### config.mk
export PLATFORM = asap7
export DESIGN_NAME = pipe_hazard_ctrl_flat
export DESIGN_NICKNAME = d
export VERILOG_FILES = /design/src/rtl/pipe_hazard_ctrl_if.sv /design/src/rtl/pipe_hazard_ctrl.sv /design/src/flat_wrapper.sv
export SDC_FILE = /design/constraint.sdc
export NUM_CORES = 1
export LEC_CHECK = 0
export BUFFER_PORTS_ARGS = -buffer_cell BUFx3_ASAP7_75t_R
export CELL_PAD_IN_SITES_DETAIL_PLACEMENT = 1
export CELL_PAD_IN_SITES_GLOBAL_PLACEMENT = 1
export CORE_ASPECT_RATIO = 1.75
export CORE_MARGIN = 0.5
export CORE_UTILIZATION = 28
export CORNER = TC
export CTS_CLUSTER_SIZE = 10
export DETAILED_ROUTE_END_ITERATION = 10
export PLACE_DENSITY_LB_ADDON = 0.1
export SLEW_MARGIN = 20
export SYNTH_ARGS = -nofsm -noshare
export SYNTH_HDL_FRONTEND = slang
export SYNTH_SLANG_ARGS = --single-unit
### constraint.sdc
# times in ps, capacitances in fF
create_clock -name clk -period 300 [get_ports clk]
set_input_delay 30 -clock clk [delete_from_list [all_inputs] [get_ports clk]]
set_output_delay 30 -clock clk [all_outputs]
set_load 5 [all_outputs]
### src/rtl/pipe_hazard_ctrl_if.sv
// Hazard-control bundle between pipeline status sources
// and the stall/flush sequencer.
interface pipe_hazard_ctrl_if;
  logic [3:0]  id_rs;
  logic [3:0]  id_rt;
  logic        id_uses_rs;
  logic        id_uses_rt;
  logic        id_halt;
  logic        ex_memread;
  logic [3:0]  ex_rd;
  logic        br_taken;
  logic        imem_busy;
  logic        dmem_busy;
  logic        pc_wen;
  logic        ifid_wen;
  logic        idex_wen;
  logic        exmem_wen;
  logic        memwb_wen;
  logic        ifid_flush;
  logic        idex_flush;
  logic        halted;
  logic [15:0] stall_cycles;

  modport master (
    output id_rs, id_rt, id_uses_rs, id_uses_rt,
    output id_halt, ex_memread, ex_rd,
    output br_taken, imem_busy, dmem_busy,
    input  pc_wen, ifid_wen, idex_wen,
    input  exmem_wen, memwb_wen,
    input  ifid_flush, idex_flush,
    input  halted, stall_cycles
  );

  modport slave (
    input  id_rs, id_rt, id_uses_rs, id_uses_rt,
    input  id_halt, ex_memread, ex_rd,
    input  br_taken, imem_busy, dmem_busy,
    output pc_wen, ifid_wen, idex_wen,
    output exmem_wen, memwb_wen,
    output ifid_flush, idex_flush,
    output halted, stall_cycles
  );
endinterface

### src/rtl/pipe_hazard_ctrl.sv
// Stall/flush sequencer for the 5-stage pipeline:
// load-use, memory busy, branch squash and halt drain.
module pipe_hazard_ctrl (
  input logic clk,
  input logic rst_n,
  pipe_hazard_ctrl_if.slave hz
);
  typedef enum logic [1:0] {
    RUN, DRAIN, HALTED
  } state_t;

  state_t      state;
  logic [1:0]  drain_cnt;
  logic        halted_q;
  logic [15:0] stall_q;

  logic luse;
  logic rs_hit;
  logic rt_hit;
  logic halt_acc;
  logic pc_wen;
  logic ifid_wen;
  logic idex_wen;
  logic exmem_wen;
  logic memwb_wen;
  logic ifid_flush;
  logic idex_flush;

  always_comb begin
    rs_hit = hz.id_uses_rs
           & (hz.id_rs == hz.ex_rd);
    rt_hit = hz.id_uses_rt
           & (hz.id_rt == hz.ex_rd);
    luse   = hz.ex_memread
           & (hz.ex_rd != 4'd0)
           & (rs_hit | rt_hit);
    halt_acc = (state == RUN)
             & hz.id_halt
             & ~hz.dmem_busy
             & ~luse;
  end

  always_comb begin
    pc_wen     = 1'b0;
    ifid_wen   = 1'b0;
    idex_wen   = 1'b0;
    exmem_wen  = 1'b0;
    memwb_wen  = 1'b0;
    ifid_flush = 1'b0;
    idex_flush = 1'b0;
    if (rst_n) begin
      unique case (state)
        RUN: begin
          // overlapping events resolve by priority
          priority case (1'b1)
            hz.dmem_busy: ;
            luse: begin
              idex_wen   = 1'b1;
              idex_flush = 1'b1;
              exmem_wen  = 1'b1;
              memwb_wen  = 1'b1;
            end
            halt_acc,
            hz.imem_busy: begin
              ifid_wen   = 1'b1;
              ifid_flush = 1'b1;
              idex_wen   = 1'b1;
              exmem_wen  = 1'b1;
              memwb_wen  = 1'b1;
            end
            hz.br_taken: begin
              pc_wen     = 1'b1;
              ifid_wen   = 1'b1;
              ifid_flush = 1'b1;
              idex_wen   = 1'b1;
              exmem_wen  = 1'b1;
              memwb_wen  = 1'b1;
            end
            default: begin
              pc_wen    = 1'b1;
              ifid_wen  = 1'b1;
              idex_wen  = 1'b1;
              exmem_wen = 1'b1;
              memwb_wen = 1'b1;
            end
          endcase
        end
        DRAIN: begin
          ifid_wen   = 1'b1;
          ifid_flush = 1'b1;
          idex_wen   = ~hz.dmem_busy;
          exmem_wen  = ~hz.dmem_busy;
          memwb_wen  = ~hz.dmem_busy;
        end
        HALTED: ;
        default: ;
      endcase
    end
  end

  always_ff @(posedge clk or negedge rst_n) begin
    if (!rst_n) begin
      state     <= RUN;
      drain_cnt <= 2'd0;
      halted_q  <= 1'b0;
      stall_q   <= 16'd0;
    end else begin
      halted_q <= (state == HALTED);
      if (state != HALTED && !pc_wen
          && stall_q != 16'hFFFF)
        stall_q <= stall_q + 16'd1;
      unique case (state)
        RUN: begin
          if (halt_acc) begin
            state     <= DRAIN;
            drain_cnt <= 2'd3;
          end
        end
        DRAIN: begin
          if (!hz.dmem_busy) begin
            drain_cnt <= drain_cnt - 2'd1;
            if (drain_cnt == 2'd1)
              state <= HALTED;
          end
        end
        HALTED: ;
        default: state <= RUN;
      endcase
    end
  end

  assign hz.pc_wen       = pc_wen;
  assign hz.ifid_wen     = ifid_wen;
  assign hz.idex_wen     = idex_wen;
  assign hz.exmem_wen    = exmem_wen;
  assign hz.memwb_wen    = memwb_wen;
  assign hz.ifid_flush   = ifid_flush;
  assign hz.idex_flush   = idex_flush;
  assign hz.halted       = halted_q;
  assign hz.stall_cycles = stall_q;
endmodule

### src/flat_wrapper.sv
// flat-port wrapper written by rule: the top's interface ports become plain ports
module pipe_hazard_ctrl_flat 
  (clk, rst_n, hz_id_rs, hz_id_rt, hz_id_uses_rs, hz_id_uses_rt, hz_id_halt, hz_ex_memread, hz_ex_rd, hz_br_taken, hz_imem_busy, hz_dmem_busy, hz_pc_wen, hz_ifid_wen, hz_idex_wen, hz_exmem_wen, hz_memwb_wen, hz_ifid_flush, hz_idex_flush, hz_halted, hz_stall_cycles);
  pipe_hazard_ctrl_if hz_i ();
  input logic clk;
  input logic rst_n;
  input wire logic [$bits(hz_i.id_rs)-1:0] hz_id_rs;
  input wire logic [$bits(hz_i.id_rt)-1:0] hz_id_rt;
  input wire logic [$bits(hz_i.id_uses_rs)-1:0] hz_id_uses_rs;
  input wire logic [$bits(hz_i.id_uses_rt)-1:0] hz_id_uses_rt;
  input wire logic [$bits(hz_i.id_halt)-1:0] hz_id_halt;
  input wire logic [$bits(hz_i.ex_memread)-1:0] hz_ex_memread;
  input wire logic [$bits(hz_i.ex_rd)-1:0] hz_ex_rd;
  input wire logic [$bits(hz_i.br_taken)-1:0] hz_br_taken;
  input wire logic [$bits(hz_i.imem_busy)-1:0] hz_imem_busy;
  input wire logic [$bits(hz_i.dmem_busy)-1:0] hz_dmem_busy;
  output wire logic [$bits(hz_i.pc_wen)-1:0] hz_pc_wen;
  output wire logic [$bits(hz_i.ifid_wen)-1:0] hz_ifid_wen;
  output wire logic [$bits(hz_i.idex_wen)-1:0] hz_idex_wen;
  output wire logic [$bits(hz_i.exmem_wen)-1:0] hz_exmem_wen;
  output wire logic [$bits(hz_i.memwb_wen)-1:0] hz_memwb_wen;
  output wire logic [$bits(hz_i.ifid_flush)-1:0] hz_ifid_flush;
  output wire logic [$bits(hz_i.idex_flush)-1:0] hz_idex_flush;
  output wire logic [$bits(hz_i.halted)-1:0] hz_halted;
  output wire logic [$bits(hz_i.stall_cycles)-1:0] hz_stall_cycles;
  assign hz_i.id_rs = hz_id_rs;
  assign hz_i.id_rt = hz_id_rt;
  assign hz_i.id_uses_rs = hz_id_uses_rs;
  assign hz_i.id_uses_rt = hz_id_uses_rt;
  assign hz_i.id_halt = hz_id_halt;
  assign hz_i.ex_memread = hz_ex_memread;
  assign hz_i.ex_rd = hz_ex_rd;
  assign hz_i.br_taken = hz_br_taken;
  assign hz_i.imem_busy = hz_imem_busy;
  assign hz_i.dmem_busy = hz_dmem_busy;
  assign hz_pc_wen = hz_i.pc_wen;
  assign hz_ifid_wen = hz_i.ifid_wen;
  assign hz_idex_wen = hz_i.idex_wen;
  assign hz_exmem_wen = hz_i.exmem_wen;
  assign hz_memwb_wen = hz_i.memwb_wen;
  assign hz_ifid_flush = hz_i.ifid_flush;
  assign hz_idex_flush = hz_i.idex_flush;
  assign hz_halted = hz_i.halted;
  assign hz_stall_cycles = hz_i.stall_cycles;
  pipe_hazard_ctrl u_core (.clk(clk), .rst_n(rst_n), .hz(hz_i));
endmodule
==> flow_metrics.env, run 1 <==
export IMPL_status="finished clean"
export IMPL_post_place_ws_ps=-9.82
export IMPL_relSlewSlack_pct=81.5
export IMPL_start_util_pct=28.3
export IMPL_grt_total_usage_pct=6.88
export IMPL_overflow=0
export IMPL_fillers=439
export IMPL_insertion_delay_ps=53
export IMPL_routedWlPerCell_um=1.50
export IMPL_start_kind="register"
export IMPL_wl_m4_um=25
export IMPL_ant_nets=0
export IMPL_arrival_ps=347
export IMPL_crit_required_ps=350
export IMPL_fin_ws_ps=3.69
export IMPL_fp_dieW_um=7.20
export IMPL_fin_util_pct=41.6
export IMPL_top_layer="M5"
export IMPL_synth_compound_area_share_pct=7.36
export IMPL_firstDrtPassIters=2
export IMPL_synth_area_leader_cell="DFFASRHQNx1"
export IMPL_fin_nets=235
export IMPL_max_freq_mhz=3370
export IMPL_finalCritPeriodShare_pct=98.8
export IMPL_end_kind="register"
export IMPL_rows=40
export IMPL_cts_root_buf="BUFx4"
export IMPL_grt_setup_unrepaired="true"
export IMPL_grt_max_degree=17
export IMPL_yosys_area_top_type_share_pct=42.3
export IMPL_dpl_hpwl_um=361
export IMPL_worstMarginPinSlew_ps=59.0
export IMPL_final_common_cell="BUFx3"
export IMPL_grt_pass1_vias=1624
export IMPL_wl_m3_um=262
export IMPL_finalMaxSlewViolations=0
export IMPL_numCtsBuffers=3
export IMPL_grt_pass1_wl_um=723
export IMPL_finalHoldViolCount=0
export IMPL_yosysWarnings=1
export IMPL_critical_path_class="reg -> reg"
export IMPL_finClkSkew_ps=2.88
export IMPL_yosys_area_share_adder_pct=0
export IMPL_core_um2=66.5
export IMPL_vias=1445
export IMPL_crit_path_max_fanout=8
export IMPL_m2_length_um=136
export IMPL_setup_viol=0
export IMPL_n_antenna_cell=0
export IMPL_leakage_nw=20.5
export IMPL_clockBufferDepth=2
export IMPL_clkSinkCount=21
export IMPL_hp_class="in -> async"
export IMPL_fin_crit_ps=296
export IMPL_power_per_cell_area_nw_per_um2=20500
export IMPL_synth_comb_area_leader="simple AND/OR/NAND/NOR gates"
export IMPL_routed_via_density=4.93
export IMPL_h_tree_depth=1
export IMPL_yosys_area_share_simple_pct=22.5
export IMPL_ir_worst_vdd_v=0.00347
export IMPL_ys_types=25
export IMPL_io_pins=45
export IMPL_syn_avg_cell_area_um2=0.145
export IMPL_yosysSeqAreaShare_pct=42.3
export IMPL_ys_seq_elements=21
export IMPL_synth_area_um2=18.8
export IMPL_port_buffers=44
export IMPL_syn_instance_count=130
export IMPL_synth_xor_area_share_pct=19.4
export IMPL_area_growth_syn_to_layout_pct=46.9
export IMPL_maxCapViolations=0
export IMPL_yosys_top_cells_area="DFFASRHQNx1 (42%), XNOR2x2 (11%), XNOR2x1 (8.4%), OR3x1 (5.6%), INVx1 (5.3%)"
export IMPL_gp_congestion=0.502
export IMPL_mostFrequentLayoutCells="BUFx3 (62), INVx1 (22), DFFASRHQNx1 (21), TIEHIx1 (21), XNOR2x2 (13)"
export IMPL_seq_area_um2=7.96
export IMPL_clkTransAtPathRegs_ps=23
export IMPL_multi_input_area_um2=9.48
export IMPL_drc=0
export IMPL_wl_um=439
export IMPL_drt_iter0_drc=12
export IMPL_drive_above_1_share_pct=46.0
export IMPL_die_h_um=11.8
export IMPL_cts_tree="built"
export IMPL_die_area_um2=85.2
==> path summary, 6_finish.rpt <==
check	depth (start not counted)	from	endpoint	slack, ps
worst max-delay path	6	u_core.hz.stall_cycles[2]$_DFFE_PN0P_	u_core.hz.stall_cycles[3]$_DFFE_PN0P_	4
max in group asynchronous	3	rst_n	u_core.hz.stall_cycles[2]$_DFFE_PN0P_	271
min in group clk	3	hz_id_halt	u_core.state[0]$_DFFE_PN0P_	20
worst min register to register	1	u_core.hz.stall_cycles[15]$_DFFE_PN0P_	u_core.hz.stall_cycles[15]$_DFFE_PN0P_	63
worst max register to register	6	u_core.hz.stall_cycles[2]$_DFFE_PN0P_	u_core.hz.stall_cycles[3]$_DFFE_PN0P_	4
worst min-delay path	3	rst_n	u_core.state[0]$_DFFE_PN0P_	5
==> critical path: stages, from the launching register on <==
cell and delay [ps]:
DFFASRHQNx1 63, OR5x1 55, OR4x1 42, OR3x1 40, OAI21x1 24, OR5x1 34
XNOR2x2 35
==> synthesized netlist by cell type (all sizes together) <==
library cell / count
TIEHI: 1
OR5: 3
AND5: 3
XNOR2: 22
NAND2: 2
INV: 23
AND4: 1
OA21: 3
BUF: 6
OR3: 14
OR2: 2
AND3: 2
AND2: 5
OA22: 1
AO21: 4
AO32: 1
NOR2: 2
DFFASRHQN: 21
OAI21: 4
OR4: 10
==> power by group <==
part	internal (mW)	switching, mW	leakage [nW]
Clock	0.0215	0.0254	0.426
Combinational	0.167	0.186	16.2
Sequential	0.141	0.0250	3.86
==> kinds of logic after synthesis <==
logic type,after synthesis
compound gates,13
xor+xnor,22
buf+inv,29
flops,21
other cells,1
simple gates,44
==> layout make-up <==
cell class / instances / share of cell area [%]
flip-flops and latches: 21 / 28.8
multi-input cells: 80 / 34.3
well taps: 80 / 8.43
clock buffers: 4 / 1.37
repair buffers: 64 / 20.1
tie cells: 21 / 3.32
inverters: 23 / 3.69
==> state kept, by name, summed over array words and instances (netlist names) <==
signal / flops
u_core.drain_cnt: 2
u_core.hz.halted: 1
u_core.hz.stall_cycles: 16
u_core.state: 2
==> through the flow <==
stage          instances  setup TNS (ps)  hold WS [ps]  cell area (µm²)  total power [mW]
6_report             293               0          5.17             27.7             0.566
5_1_grt              293           -77.2          6.68             27.7             0.588
4_1_cts              292               0          5.79             27.5             0.569
3_5_place_dp         281           -77.0          27.8             26.5             0.510
3_3_place_gp         281           -11.0          28.0             26.5             0.506
2_1_floorplan        150            -286          8.84             19.7             0.402
==> layer usage <==
layer  track usage (%)  up-vias
M7                   0        -
M5                2.55        0
M6                   0        0
M3                16.7       60
M2                11.8      805
M1                   -      564
M4                1.97       16
==> timing repair <==
action                                  in CTS  in global routing
pin swaps                                    3                 11
setup buffers                                4                  1
gates cloned                                 1                  0
gates resized for setup                      1                  2
hold endpoints to repair                     5                  0
endpoints found under the setup margin      16                 18
hold buffers                                 2                  0
Note: power is estimated with default switching activity, not from simulation.
==> run 2, diff against run 1 <==
--- a/config.mk
+++ b/config.mk
@@ -5,7 +5,6 @@
 export SDC_FILE = /design/constraint.sdc
 export NUM_CORES = 1
 export LEC_CHECK = 0
-export BUFFER_PORTS_ARGS = -buffer_cell BUFx3_ASAP7_75t_R
 export CELL_PAD_IN_SITES_DETAIL_PLACEMENT = 1
 export CELL_PAD_IN_SITES_GLOBAL_PLACEMENT = 1
 export CORE_ASPECT_RATIO = 1.75
@@ -14,6 +13,7 @@
 export CORNER = TC
 export CTS_CLUSTER_SIZE = 10
 export DETAILED_ROUTE_END_ITERATION = 10
+export DONT_BUFFER_PORTS = 1
 export PLACE_DENSITY_LB_ADDON = 0.1
 export SLEW_MARGIN = 20
 export SYNTH_ARGS = -nofsm -noshare
==> flow_metrics.env, run 2 (synthesis results as in run 1) <==
export IMPL_numCtsBuffers=3
export IMPL_fin_crit_ps=299
export IMPL_insertion_delay_ps=53
export IMPL_maxCapViolations=0
export IMPL_fin_nets=192
export IMPL_dpl_hpwl_um=314
export IMPL_cts_tree="built"
export IMPL_clockBufferDepth=2
export IMPL_clkSinkCount=21
export IMPL_ant_nets=0
export IMPL_routed_via_density=5.18
export IMPL_critPathBufInv=0
export IMPL_rows=40
export IMPL_critPathSlowestCell="DFFASRHQNx1"
export IMPL_fin_ws_ps=0.963
export IMPL_n_antenna_cell=0
export IMPL_ir_worst_vdd_v=0.00299
export IMPL_start_util_pct=28.3
export IMPL_cts_root_buf="BUFx4"
export IMPL_gp_congestion=0.567
export IMPL_grt_max_degree=22
export IMPL_status="finished clean"
export IMPL_drc=0
export IMPL_grt_pass1_vias=1390
export IMPL_core_um2=66.5
export IMPL_post_place_ws_ps=-11.5
export IMPL_crit_path_max_fanout=8
export IMPL_area_growth_syn_to_layout_pct=26.8
export IMPL_max_freq_mhz=3340
export IMPL_setup_viol=0
export IMPL_mostFrequentLayoutCells="INVx1 (22), DFFASRHQNx1 (21), TIEHIx1 (21)"
export IMPL_drive_above_1_share_pct=31.8
export IMPL_die_area_um2=85.2
export IMPL_drt_iter0_drc=27
export IMPL_die_h_um=11.8
export IMPL_hp_class="in -> async"
export IMPL_port_buffers=0
export IMPL_h_tree_depth=1
export IMPL_final_common_cell="INVx1"
export IMPL_io_pins=45
export IMPL_clkTransAtPathRegs_ps=23
export IMPL_fin_util_pct=35.9
export IMPL_largest_reg_flops=16
export IMPL_routedWlPerCell_um=1.64
export IMPL_grt_total_usage_pct=6.61
export IMPL_fp_dieW_um=7.20
export IMPL_power_per_cell_area_nw_per_um2=21200
export IMPL_crit_family="simple AND/OR/NAND/NOR gates"
export IMPL_finalSetupTns_ps=0
export IMPL_finClkSkew_ps=2.20
export IMPL_start_kind="register"
export IMPL_finalCritPeriodShare_pct=99.7
export IMPL_end_kind="register"
export IMPL_wl_um=410
export IMPL_critical_path_class="reg -> reg"
export IMPL_leakage_nw=15.4
export IMPL_overflow=0
export IMPL_finalMaxSlewViolations=0
export IMPL_arrival_ps=334
export IMPL_finalHoldViolCount=0
export IMPL_worstMarginPinSlew_ps=93.9
export IMPL_firstDrtPassIters=3
export IMPL_relSlewSlack_pct=70.6
export IMPL_critPathMaxStageDelay_ps=64
export IMPL_grt_setup_unrepaired="true"
export IMPL_crit_required_ps=335
export IMPL_vias=1294
export IMPL_grt_pass1_wl_um=679
export IMPL_crit_chain="OR5x1, OR4x1, OR3x1, OAI21x1, OR3x2, XNOR2x1"
==> run 2: per-layer routing <==
layer / up-vias / routed length (µm) / GRT usage, %
M1: 479 / - / -
M2: 740 / 136 / 11.9
M3: 59 / 233 / 15.4
M4: 16 / 25 / 2.02
M5: 0 / 14 / 2.50
M6: 0 / 0 / 0
M7: - / 0 / 0
==> run 2: report_power, final <==
part / switching [mW] / leakage (nW) / total (mW) / internal [mW]
Combinational: 0.173 / 11.1 / 0.292 / 0.120
Clock: 0.0263 / 0.426 / 0.0478 / 0.0215
Sequential: 0.0249 / 3.86 / 0.166 / 0.141
==> run 2: repair_timing <==
action,in CTS,in global routing
gates resized for setup,1,1
setup endpoints to repair,17,18
hold endpoints to repair,22,0
setup buffers,0,3
gates cloned,1,0
pin swaps,7,18
hold buffers,3,0
==> run 2: worst paths after layout <==
check	start	endpoint	slack, ps	cells past startpoint
min in group clk	hz_dmem_busy	u_core.drain_cnt[0]$_DFFE_PN0P_	3	2
max	u_core.hz.stall_cycles[3]$_DFFE_PN0P_	u_core.hz.stall_cycles[13]$_DFFE_PN0P_	1	6
max in group asynchronous	rst_n	u_core.hz.stall_cycles[0]$_DFFE_PN0P_	276	2
max reg2reg	u_core.hz.stall_cycles[3]$_DFFE_PN0P_	u_core.hz.stall_cycles[13]$_DFFE_PN0P_	1	6
min	rst_n	u_core.hz.stall_cycles[11]$_DFFE_PN0P_	1	2
min reg2reg	u_core.hz.stall_cycles[15]$_DFFE_PN0P_	u_core.hz.stall_cycles[15]$_DFFE_PN0P_	61	1
==> run 2: layout make-up <==
cell class / count / area [µm²]
clock buffers: 4 / 0.379
fillers: 402 / 42.6
inverters: 23 / 1.02
multi-input cells: 80 / 9.46
flip-flops and latches: 21 / 7.96
well taps: 80 / 2.33
tie cells: 21 / 0.919
repair buffers: 21 / 1.79
==> run 2: per-stage QoR <==
step | instances | power [mW] | hold WS [ps] | instance area [µm²]
6_report | 250 | 0.507 | 1.30 | 23.9
5_1_grt | 250 | 0.528 | 1.57 | 23.9
4_1_cts | 247 | 0.504 | 1.92 | 23.5
3_5_place_dp | 239 | 0.450 | 9.21 | 22.8
3_3_place_gp | 239 | 0.448 | 9.18 | 22.8
2_1_floorplan | 150 | 0.402 | 8.84 | 19.7
==> run 3, diff against run 2 <==
--- a/config.mk
+++ b/config.mk
@@ -9,7 +9,7 @@
 export CELL_PAD_IN_SITES_GLOBAL_PLACEMENT = 1
 export CORE_ASPECT_RATIO = 1.75
 export CORE_MARGIN = 0.5
-export CORE_UTILIZATION = 28
+export CORE_UTILIZATION = 35
 export CORNER = TC
 export CTS_CLUSTER_SIZE = 10
 export DETAILED_ROUTE_END_ITERATION = 10
==> constraint.sdc (replaced) <==
# times in ps, capacitances in fF
create_clock -name clk -period 360 [get_ports clk]
set_input_delay 54 -clock clk [delete_from_list [all_inputs] [get_ports clk]]
set_output_delay 54 -clock clk [all_outputs]
set_load 5 [all_outputs]
==> flow_metrics.env, run 3 (synthesis results as in run 1) <==
export IMPL_worstMarginPinSlew_ps=106
export IMPL_critPathBufInv=0
export IMPL_finalSetupTns_ps=0
export IMPL_fin_nets=176
export IMPL_firstDrtPassIters=2
export IMPL_relSlewSlack_pct=66.8
export IMPL_fp_dieW_um=6.54
export IMPL_critPathMaxStageDelay_ps=79
export IMPL_routed_via_density=5.49
export IMPL_io_pins=45
export IMPL_wl_m3_um=213
export IMPL_reg2reg_to="u_core.hz.stall_cycles[11]$_DFFE_PN0P_"
export IMPL_area_growth_syn_to_layout_pct=17.7
export IMPL_numCtsBuffers=3
export IMPL_grt_pass1_wl_um=596
export IMPL_crit_path_max_fanout=15
export IMPL_n_antenna_cell=0
export IMPL_leakage_nw=13.4
export IMPL_clkTransAtPathRegs_ps=40
export IMPL_core_um2=51.5
export IMPL_hp_class="in -> async"
export IMPL_wl_um=377
export IMPL_finalCritPeriodShare_pct=92.8
export IMPL_grt_total_usage_pct=6.86
export IMPL_cts_tree="built"
export IMPL_ant_nets=0
export IMPL_finalMaxSlewViolations=0
export IMPL_largest_reg_flops=16
export IMPL_routedWlPerCell_um=1.68
export IMPL_critical_path_class="reg -> reg"
export IMPL_drt_iter0_drc=46
export IMPL_clkSinkCount=21
export IMPL_crit_required_ps=393
export IMPL_m2_length_um=112
export IMPL_start_kind="register"
export IMPL_critPathSlowestCell="DFFASRHQNx1"
export IMPL_drc=0
export IMPL_die_area_um2=70.0
export IMPL_grt_max_degree=22
export IMPL_r2r_start="u_core.hz.stall_cycles[1]$_DFFE_PN0P_"
export IMPL_fillers=338
export IMPL_fin_crit_ps=334
export IMPL_grt_setup_unrepaired="false"
export IMPL_finClkSkew_ps=5.64
export IMPL_crit_chain="OR5x1, OR4x1, OR3x1, OAI21x1, OR5x1, XNOR2x2"
export IMPL_grt_pass1_vias=1313
export IMPL_rows=35
export IMPL_cts_resized=0
export IMPL_ir_worst_vdd_v=0.00511
export IMPL_max_freq_mhz=2990
export IMPL_status="finished clean"
export IMPL_final_common_cell="INVx1"
export IMPL_power_per_cell_area_nw_per_um2=17900
export IMPL_wl_m4_um=24
export IMPL_placed_cells=219
export IMPL_die_h_um=10.7
export IMPL_gp_congestion=0.556
export IMPL_overflow=0
export IMPL_crit_top_cell="OR5x1"
export IMPL_port_buffers=0
export IMPL_drive_above_1_share_pct=24.7
export IMPL_crit_family="simple AND/OR/NAND/NOR gates"
export IMPL_worstRegToRegCells=6
export IMPL_finalHoldViolCount=0
export IMPL_h_tree_depth=1
export IMPL_start_util_pct=36.5
export IMPL_maxCapViolations=0
export IMPL_setup_viol=0
export IMPL_vias=1229
export IMPL_arrival_ps=367
export IMPL_cts_root_buf="BUFx2"
export IMPL_ff2ff_setup_slack_ps=26
export IMPL_end_kind="register"
export IMPL_dpl_hpwl_um=303
export IMPL_mostFrequentLayoutCells="INVx1 (23), DFFASRHQNx1 (21), TIEHIx1 (21)"
export IMPL_final_cells=224
export IMPL_clockBufferDepth=2
export IMPL_insertion_delay_ps=49
## run 3: metrics by stage
step | util, % | power, mW | setup slack (ps) | area (µm²) | hold WS (ps)
6_report | 43.0 | 0.397 | 26.0 | 22.1 | 10.3
5_1_grt | 43.0 | 0.411 | 15.9 | 22.1 | 11.9
4_1_cts | 43.0 | 0.400 | 29.1 | 22.1 | 12.3
3_5_place_dp | 42.0 | 0.358 | 36.9 | 21.7 | 33.2
3_3_place_gp | 42.0 | 0.355 | 42.9 | 21.7 | 33.2
2_1_floorplan | - | 0.335 | 27.5 | 19.7 | 32.8
## run 3: repair_timing
action / in CTS / in global routing
hold buffers: 1 / 0
setup buffers: 0 / 0
endpoints found under the hold margin: 21 / 0
## run 3: area by class of cell
| type | instances | area [µm²] | share of cell area [%] |
|---|---|---|---|
| Inverter | 23 | 1.01 | 4.54 |
| Tap cell | 70 | 2.04 | 9.22 |
| Sequential cell | 21 | 7.96 | 35.9 |
| Tie cell | 21 | 0.919 | 4.15 |
| Clock buffer | 4 | 0.423 | 1.91 |
| Timing Repair Buffer | 6 | 0.510 | 2.30 |
| Multi-Input combinational cell | 79 | 9.29 | 41.9 |
## run 3: where the power goes
group | switching (mW) | internal (mW) | total (mW)
sequential | 0.0281 | 0.117 | 0.146
clock | 0.0220 | 0.0202 | 0.0422
combinational | 0.130 | 0.0787 | 0.209
## run 3: per-layer routing
layer | GRT usage (%) | up-vias | share of wire, %
M7 | 0 | - | 0
M2 | 11.6 | 692 | 30
M1 | - | 444 | -
M3 | 15.8 | 57 | 56
M4 | 2.13 | 36 | 6.4
M6 | 0 | 0 | 0
M5 | 3.45 | 0 | 6.6
## run 3: worst max path at each step
| stage | start | endpoint | slack, ps | cells past startpoint |
|---|---|---|---|---|
| detailed placement | u_core.hz.stall_cycles[1]$_DFFE_PN0P_ | u_core.hz.stall_cycles[11]$_DFFE_PN0P_ | 37 | 6 |
| global placement | u_core.hz.stall_cycles[1]$_DFFE_PN0P_ | u_core.hz.stall_cycles[11]$_DFFE_PN0P_ | 43 | 6 |
| floorplan | u_core.hz.stall_cycles[0]$_DFFE_PN0P_ | u_core.hz.stall_cycles[13]$_DFFE_PN0P_ | 28 | 7 |
| global route | u_core.hz.stall_cycles[1]$_DFFE_PN0P_ | u_core.hz.stall_cycles[11]$_DFFE_PN0P_ | 16 | 6 |
| CTS | u_core.hz.stall_cycles[1]$_DFFE_PN0P_ | u_core.hz.stall_cycles[11]$_DFFE_PN0P_ | 29 | 6 |
| finish | u_core.hz.stall_cycles[1]$_DFFE_PN0P_ | u_core.hz.stall_cycles[11]$_DFFE_PN0P_ | 26 | 6 |
